--- src/rtl/ika32010_ioport.sv ---
// ----------------------------------------------------------------------------
// ika32010_ioport
//
// I/O port bridge sitting on the IKA32010 controller's external bus. It
// services the DSP's port cycles, where the port number is AOUT[2:0]:
//   * OUT cycles (WE_n low) are captured and queued into a FIFO toward a host.
//   * IN cycles (DEN_n low) are answered from eight host-loaded input
//     registers. Each register has a mailbox-full flag, and one of these flags
//     drives the controller's BIO_n pin.
//
// Parameters
//   FIFO_DEPTH : number of output FIFO entries (power of two, 2..64)
//   BIO_PORT   : input port (0..7) whose full flag drives o_BIO_n
//
// Build option
//   IKA32010_IOPORT_STATUS_EN : when defined, a DSP read of port 7 returns
//   {o_OVF, 1'b0, o_FIFO_CNT[5:0], full[7:0]} instead of the port-7 register,
//   and completing a port-7 read leaves full[7] unchanged. When the macro is
//   not defined, port 7 behaves like ports 0..6.
//
// Ports
//   i_EMUCLK       system clock; all logic runs on its rising edge
//   i_RST          synchronous reset, active high
//   i_DEN_n        controller data-read strobe (multi-cycle, active low)
//   i_WE_n         controller write strobe (multi-cycle, active low)
//   i_AOUT[2:0]    port address
//   i_DOUT[15:0]   controller write data
//   o_DIN[15:0]    read data to the controller; zero when not reading
//   o_DIN_OE       high while o_DIN is driven
//   o_BIO_n        low while full[BIO_PORT] is set, one cycle behind the flag
//   o_HOST_VALID   FIFO head is valid
//   o_HOST_PORT    port number of the FIFO head
//   o_HOST_DATA    data of the FIFO head
//   i_HOST_READY   pops the FIFO head when o_HOST_VALID is high
//   i_HOST_WR      loads an input register and sets its full flag
//   i_HOST_WPORT   selects the input register to load
//   i_HOST_WDATA   data for the input register
//   o_FIFO_CNT     FIFO occupancy, 0..FIFO_DEPTH
//   o_OVF          sticky overflow; cleared only by reset
// ----------------------------------------------------------------------------
module ika32010_ioport #(
    parameter int FIFO_DEPTH = 8,
    parameter int BIO_PORT   = 0
) (
    input  logic        i_EMUCLK,
    input  logic        i_RST,
    input  logic        i_DEN_n,
    input  logic        i_WE_n,
    input  logic [2:0]  i_AOUT,
    input  logic [15:0] i_DOUT,
    output logic [15:0] o_DIN,
    output logic        o_DIN_OE,
    output logic        o_BIO_n,
    output logic        o_HOST_VALID,
    output logic [2:0]  o_HOST_PORT,
    output logic [15:0] o_HOST_DATA,
    input  logic        i_HOST_READY,
    input  logic        i_HOST_WR,
    input  logic [2:0]  i_HOST_WPORT,
    input  logic [15:0] i_HOST_WDATA,
    output logic [6:0]  o_FIFO_CNT,
    output logic        o_OVF
);

    localparam int               PTR_W   = (FIFO_DEPTH > 1) ? $clog2(FIFO_DEPTH) : 1;
    localparam logic [6:0]       DEPTH_C = 7'(FIFO_DEPTH);
    localparam logic [PTR_W-1:0] PTR_ONE = PTR_W'(1);
    localparam logic [2:0]       BIO_IDX = 3'(BIO_PORT);

`ifdef IKA32010_IOPORT_STATUS_EN
    // Port 7 is the status port; its read completion must not consume full[7].
    localparam logic [7:0] CLR_MASK = 8'h7F;
`else
    localparam logic [7:0] CLR_MASK = 8'hFF;
`endif

    // ------------------------------------------------------------------------
    // Strobe trackers and write capture
    // ------------------------------------------------------------------------
    logic        we_q;
    logic        den_q;
    logic [2:0]  hold_port_q;
    logic [15:0] hold_data_q;
    logic [2:0]  rd_port_q;

    // Rising edge of each strobe. The trackers reset to "high", so a strobe
    // that was already low during reset only counts once a low cycle has been
    // sampled after reset is released.
    logic wr_commit;
    logic rd_done;

    assign wr_commit = ~we_q & i_WE_n;
    assign rd_done   = ~den_q & i_DEN_n;

    always_ff @(posedge i_EMUCLK) begin
        if (i_RST) begin
            we_q        <= 1'b1;
            den_q       <= 1'b1;
            hold_port_q <= 3'd0;
            hold_data_q <= 16'd0;
            rd_port_q   <= 3'd0;
        end else begin
            we_q  <= i_WE_n;
            den_q <= i_DEN_n;
            // The bus may still be settling early in the strobe, so the last
            // value sampled while low is the one that gets committed.
            if (!i_WE_n) begin
                hold_port_q <= i_AOUT;
                hold_data_q <= i_DOUT;
            end
            if (!i_DEN_n) begin
                rd_port_q <= i_AOUT;
            end
        end
    end

    // ------------------------------------------------------------------------
    // Output FIFO: storage array plus a registered show-ahead head
    // ------------------------------------------------------------------------
    logic [18:0]      fifo_mem [FIFO_DEPTH];
    logic [PTR_W-1:0] wr_ptr_q;
    logic [PTR_W-1:0] wr_ptr_d;
    logic [PTR_W-1:0] rd_ptr_q;
    logic [PTR_W-1:0] rd_ptr_d;
    logic [6:0]       cnt_q;
    logic [6:0]       cnt_d;
    logic             valid_q;
    logic [2:0]       head_port_q;
    logic [15:0]      head_data_q;
    logic             ovf_q;

    logic        fifo_full;
    logic        pop;
    logic        push;
    logic        drop;
    logic        bypass;
    logic [18:0] push_entry;

    assign fifo_full  = (cnt_q == DEPTH_C);
    assign pop        = valid_q & i_HOST_READY;
    // Popping frees a slot in the same cycle, so a push at full is legal then.
    assign push       = wr_commit & (~fifo_full | pop);
    assign drop       = wr_commit & fifo_full & ~pop;
    assign push_entry = {hold_port_q, hold_data_q};

    // The entry being pushed becomes the head right away when it lands in the
    // slot the head pointer moves to: an empty FIFO, or a single entry that is
    // popped in the same cycle. Otherwise the head is read from the array.
    assign bypass = push & ((cnt_q == 7'd0) | ((cnt_q == 7'd1) & pop));

    always_comb begin
        cnt_d = cnt_q;
        if (push && !pop) begin
            cnt_d = cnt_q + 7'd1;
        end else if (pop && !push) begin
            cnt_d = cnt_q - 7'd1;
        end
    end

    assign wr_ptr_d = push ? (wr_ptr_q + PTR_ONE) : wr_ptr_q;
    assign rd_ptr_d = pop  ? (rd_ptr_q + PTR_ONE) : rd_ptr_q;

    // Storage array, no reset so it maps onto memory resources.
    always_ff @(posedge i_EMUCLK) begin
        if (push) begin
            fifo_mem[wr_ptr_q] <= push_entry;
        end
    end

    always_ff @(posedge i_EMUCLK) begin
        if (i_RST) begin
            wr_ptr_q    <= '0;
            rd_ptr_q    <= '0;
            cnt_q       <= 7'd0;
            valid_q     <= 1'b0;
            head_port_q <= 3'd0;
            head_data_q <= 16'd0;
            ovf_q       <= 1'b0;
        end else begin
            wr_ptr_q <= wr_ptr_d;
            rd_ptr_q <= rd_ptr_d;
            cnt_q    <= cnt_d;
            valid_q  <= (cnt_d != 7'd0);
            if (drop) begin
                ovf_q <= 1'b1;
            end
            // Registered read at the next head pointer gives show-ahead
            // behaviour with no bubble between back-to-back pops. The write
            // slot never equals rd_ptr_d outside the bypass cases.
            if (cnt_d == 7'd0) begin
                head_port_q <= 3'd0;
                head_data_q <= 16'd0;
            end else if (bypass) begin
                {head_port_q, head_data_q} <= push_entry;
            end else begin
                {head_port_q, head_data_q} <= fifo_mem[rd_ptr_d];
            end
        end
    end

    // ------------------------------------------------------------------------
    // Input registers and mailbox-full flags
    // ------------------------------------------------------------------------
    logic [15:0] inreg_q [8];
    logic [7:0]  full_q;
    logic [7:0]  full_d;

    always_ff @(posedge i_EMUCLK) begin
        if (i_RST) begin
            for (int i = 0; i < 8; i++) begin
                inreg_q[i] <= 16'd0;
            end
        end else if (i_HOST_WR) begin
            inreg_q[i_HOST_WPORT] <= i_HOST_WDATA;
        end
    end

    // A host load wins over a read completion on the same port, so a fresh
    // value delivered just as the DSP finishes reading is not lost.
    genvar gi;
    generate
        for (gi = 0; gi < 8; gi++) begin : g_full
            logic set_flag;
            logic clr_flag;
            assign set_flag   = i_HOST_WR & (i_HOST_WPORT == 3'(gi));
            assign clr_flag   = rd_done & (rd_port_q == 3'(gi)) & CLR_MASK[gi];
            assign full_d[gi] = set_flag ? 1'b1 : (clr_flag ? 1'b0 : full_q[gi]);
        end
    endgenerate

    always_ff @(posedge i_EMUCLK) begin
        if (i_RST) begin
            full_q <= 8'd0;
        end else begin
            full_q <= full_d;
        end
    end

    // ------------------------------------------------------------------------
    // Read path: one cycle of latency from the falling DEN_n
    // ------------------------------------------------------------------------
    logic [15:0] rd_word;
    logic [15:0] din_q;
    logic        din_oe_q;
    logic        bio_n_q;

    always_comb begin
        rd_word = inreg_q[i_AOUT];
`ifdef IKA32010_IOPORT_STATUS_EN
        if (i_AOUT == 3'd7) begin
            rd_word = {ovf_q, 1'b0, cnt_q[5:0], full_q};
        end
`endif
    end

    always_ff @(posedge i_EMUCLK) begin
        if (i_RST) begin
            din_q    <= 16'd0;
            din_oe_q <= 1'b0;
            bio_n_q  <= 1'b1;
        end else begin
            din_oe_q <= ~i_DEN_n;
            din_q    <= i_DEN_n ? 16'd0 : rd_word;
            bio_n_q  <= ~full_q[BIO_IDX];
        end
    end

    // ------------------------------------------------------------------------
    // Outputs
    // ------------------------------------------------------------------------
    assign o_DIN        = din_q;
    assign o_DIN_OE     = din_oe_q;
    assign o_BIO_n      = bio_n_q;
    assign o_HOST_VALID = valid_q;
    assign o_HOST_PORT  = head_port_q;
    assign o_HOST_DATA  = head_data_q;
    assign o_FIFO_CNT   = cnt_q;
    assign o_OVF        = ovf_q;

endmodule
--- config.mk ---
export PLATFORM = ihp-sg13g2
export DESIGN_NAME = ika32010_ioport
export DESIGN_NICKNAME = d
export VERILOG_FILES = /design/src/rtl/ika32010_ioport.sv
export SDC_FILE = /design/constraint.sdc
export NUM_CORES = 1
export LEC_CHECK = 0
export BUFFER_PORTS_ARGS = -buffer_cell sg13g2_buf_4
export CAP_MARGIN = 10
export CORE_MARGIN = 22
export CORE_UTILIZATION = 55
export CTS_BUF_LIST = sg13g2_buf_4 sg13g2_buf_8
export CTS_CLUSTER_DIAMETER = 50
export CTS_CLUSTER_SIZE = 8
export DETAILED_ROUTE_END_ITERATION = 8
export HOLD_SLACK_MARGIN = 0.12
export PLACE_DENSITY = 0.75
export SLEW_MARGIN = 20
export SYNTH_ARGS = -nofsm -noshare
export SYNTH_HDL_FRONTEND = slang
export SYNTH_SLANG_ARGS = --single-unit
--- constraint.sdc ---
create_clock -name i_EMUCLK -period 4.1 [get_ports i_EMUCLK]
set_input_delay 0.82 -clock i_EMUCLK [delete_from_list [all_inputs] [get_ports i_EMUCLK]]
set_output_delay 0.82 -clock i_EMUCLK [all_outputs]
set_load 0.01 [all_outputs]
==> run summary <==
The data required time of the critical path came out at 4270 ps. CTS built an H-tree with a depth of 3. The sort of element at the end of the critical path is a register. The pre-antenna-repair detailed-routing pass consisted of 4 iterations. The largest fanout of any net on the critical path came out at 8.

The biggest area contributor in the post-synthesis netlist is sg13g2_dfrbpq_1. The final estimated routing congestion in global placement came out at 0.4975. The launching element type of the critical path is a primary input. The Metal4 track demand over resource in global routing is 0.1535%. The root buffer cell chosen for the clock tree is sg13g2_buf_8.

The flow inserted 0 tap cells. The power per cell area came out at 226.1 mW/mm^2. After detailed placement, the design holds a cell count of 1,987. After floorplanning, the core was sized to cover 0.05876 mm^2. The first global-routing pass estimated 87.66 mm of wire.

The reported leakage power came out at 1541 nW. The synthesis-to-finish area growth is 15.57%. The number of endpoints with negative hold slack in the final report is 0. The worst path needs 2405 ps of the cycle, external delays included.

The row count is 64. Yosys attributes the largest share of cell area to sg13g2_dfrbpq_1, sg13g2_mux2_1, sg13g2_mux4_1, sg13g2_nand2_1, sg13g2_o21ai_1. The timing-limited maximum frequency is 415.8 MHz.

The setup TNS is 0 ps. Clock-pin slew was measured on the worst setup and hold paths at 30 ps. The top cell type's share of synthesized area is 53.76%. The die outline height is 287.2 um. The remaining global-route overflow came out at 0. sg13g2_dfrbpq_1 is the most common cell in the netlist. The clock reaches the later pin of the worst-skew pair after 300 ps. The worst setup path is of the primary input to register kind. The standard cell area after detailed placement is 0.03571 mm^2. The cell count of the worst reg-to-reg path came out at 9. The number of global-route vias before repair is 12.60k. TritonCTS built the clock tree. The slew at the pin closest to its max-slew limit came out at 766.8 ps. The final clock skew came out at 13.10 ps. The overall die width came out at 287.2 um. The number of cells traversed by the worst hold path came out at 2. The number of distinct library cells after synthesis came out at 37. The clock sink total came out at 357. The number of max-fanout violations in the final report is 0. The maximum number of pins on one net before global-route repair came out at 9.

Synthesis inferred 357 register bits. The Yosys warning count is 1. Summing the sequential cell areas from Yosys gives 53.76% of the chip area. The post-cts repair resize count came out at 0. In the global route stage, overall resource usage came out at 8.940%.

Summing over every cut layer, the via total after detailed routing is 11.96k. The number of port buffers is 89. The HPWL after detailed placement is 42.99 mm. For this run, design rule violations remaining after detail routing come to 0.

The post-route netlist has 9.899% of its cells at a drive strength greater than 1. The number of maximum-capacitance constraint violations came out at 0. The antenna diode count is 0. The most used flip-flop cell after synthesis is sg13g2_dfrbpq_1.

The smallest hold slack is 293.9 ps. The post-CTS setup repair buffer count came out at 0. The Metal2 layer usage reported by global route came out at 23.24%. In the finished design, the share of the clock period the worst path needs comes to 58.65%. IR analysis of the VDD net gives a maximum drop of 0.004392 V. The total clock buffers created by CTS is 65. The initial antenna violation count was 0. Each instance of the synthesized netlist takes up on average 20.93 um^2. The wire length per cell after detailed routing is 27.10 um. The number of antenna-violating nets in the routed design is 0. The gate count of the mapped netlist came out at 1,554. Hold repair after CTS inserted 0 buffers. The run finished with clean final reports. The summed area of non-filler cells in the final layout is 0.03760 mm^2. Once the floorplan was initialized, standard cells occupied 55.37% of the core. The final worst setup slack is 1695 ps. The layer carrying the most global-route usage is Metal2. STA puts the critical path data arrival time at 2580 ps. The number of slew-limit violations in the final report is 0. The routed design has 56.39 mm of wire. The fraction of Metal3 tracks used by global routing came out at 13.43%. Setup repair after global routing left no endpoint under its margin. The net count of the finished layout is 2,098. The final cell utilization of the core came out at 63.99%.

The die covers 0.08249 mm^2. Excluding fillers, the count of instances in the completed layout stands at 2,081. 90 I/O pins were placed. Sorting the synthesized cells by how often they occur yields sg13g2_dfrbpq_1, sg13g2_nand2_1, sg13g2_mux2_1. The worst pin sits at a relative slew slack of 69.42%. The cell area that synthesis handed to floorplanning was 0.03253 mm^2. Timing analysis after detailed placement gives a worst setup slack of 1372 ps. The total chip power is 8.499 mW. Setup violations remaining at the end of the flow were counted as 0.

The maximum buffer depth of the clock tree came out at 3. In the routed layout, each cell is associated on average with a via count of 5.748. The path type of the worst min-delay path is register to register. The count of routing violations after the opening detailed-route iteration is 550.
critical path, cell delays in order:
cell and delay [ps]:
sg13g2_buf_4 60, sg13g2_nand2_1 110, sg13g2_buf_1 250, sg13g2_nand4_1 170, sg13g2_o21ai_1 60, sg13g2_a22oi_1 90
sg13g2_o21ai_1 330, sg13g2_buf_1 290, sg13g2_buf_1 290, sg13g2_a21oi_2 110
per-layer routing:
metal   wire, um  vias up
Metal1         -     6371
Metal2     31730     5403
Metal3     23450      187
Metal4      1213        0
Metal5         0        -
registers in the layout (all words and copies together) (netlist names), 7 cells and up:
name	flops
fifo_mem	152
o_DIN	16
inreg_q	128
o_HOST_DATA	16
o_FIFO_CNT	7
hold_data_q	16
cell usage in the layout (no fill, tap or decap), drive strengths merged:
| cell type | synthesis | final |
|---|---|---|
| dfrbpq | 357 | 357 |
| tiehi | 1 | 357 |
| buf | 173 | 322 |
| nand2 | 309 | 309 |
| mux2 | 244 | 244 |
| o21ai | 151 | 151 |
| a21oi | 83 | 83 |
| mux4 | 73 | 73 |
| nor2 | 56 | 56 |
| nand2b | 44 | 44 |
| inv | 9 | 31 |
| nor3 | 9 | 9 |
| nand3 | 8 | 8 |
| xor2 | 7 | 7 |
| or2 | 5 | 5 |
| nor2b | 5 | 5 |
| nor4 | 5 | 5 |
| nand4 | 3 | 3 |
| xnor2 | 3 | 3 |
| nand3b | 2 | 2 |
| and2 | 2 | 2 |
| a22oi | 2 | 2 |
| or3 | 1 | 1 |
| and4 | 1 | 1 |
| or4 | 1 | 1 |
area by class of cell:
class / count / area [um^2]
repair buffers: 250 / 2466
multi-input cells: 1014 / 13110
flip-flops and latches: 357 / 17490
tie cells: 357 / 2591
clock inverters: 22 / 186.9
clock buffers: 72 / 1698
fillers: 2813 / 21160
inverters: 9 / 50.80
power by group:
part,total [mW],switching (mW),internal (mW)
Sequential,5.10,0.100,5.00
Clock,2.29,0.961,1.33
Combinational,1.11,0.530,0.580
logic make-up after synthesis:
group / after synthesis / synth area share, %
DFF: 357 / 53.76
and+or+nand+nor: 451 / 10.78
xor gates and xnor gates: 10 / 0.4462
buffers and inverters: 182 / 5.906
AOI/OAI and AO/OA: 236 / 6.927
other: 1 / 0.02231
muxes: 317 / 22.16
path summary, 6_finish.rpt:
kind	slack [ps]	startpoint	end
hold / removal	290	inreg_q[2][11]$_SDFFCE_PN0P_	inreg_q[2][11]$_SDFFCE_PN0P_
setup reg to reg	2020	o_HOST_VALID$_SDFF_PP0_	o_HOST_PORT[2]$_SDFF_PP0_
setup / recovery	1700	i_HOST_READY	o_HOST_PORT[2]$_SDFF_PP0_
hold reg to reg	290	inreg_q[2][11]$_SDFFCE_PN0P_	inreg_q[2][11]$_SDFFCE_PN0P_
No activity file was read; power rests on OpenSTA's default activity.
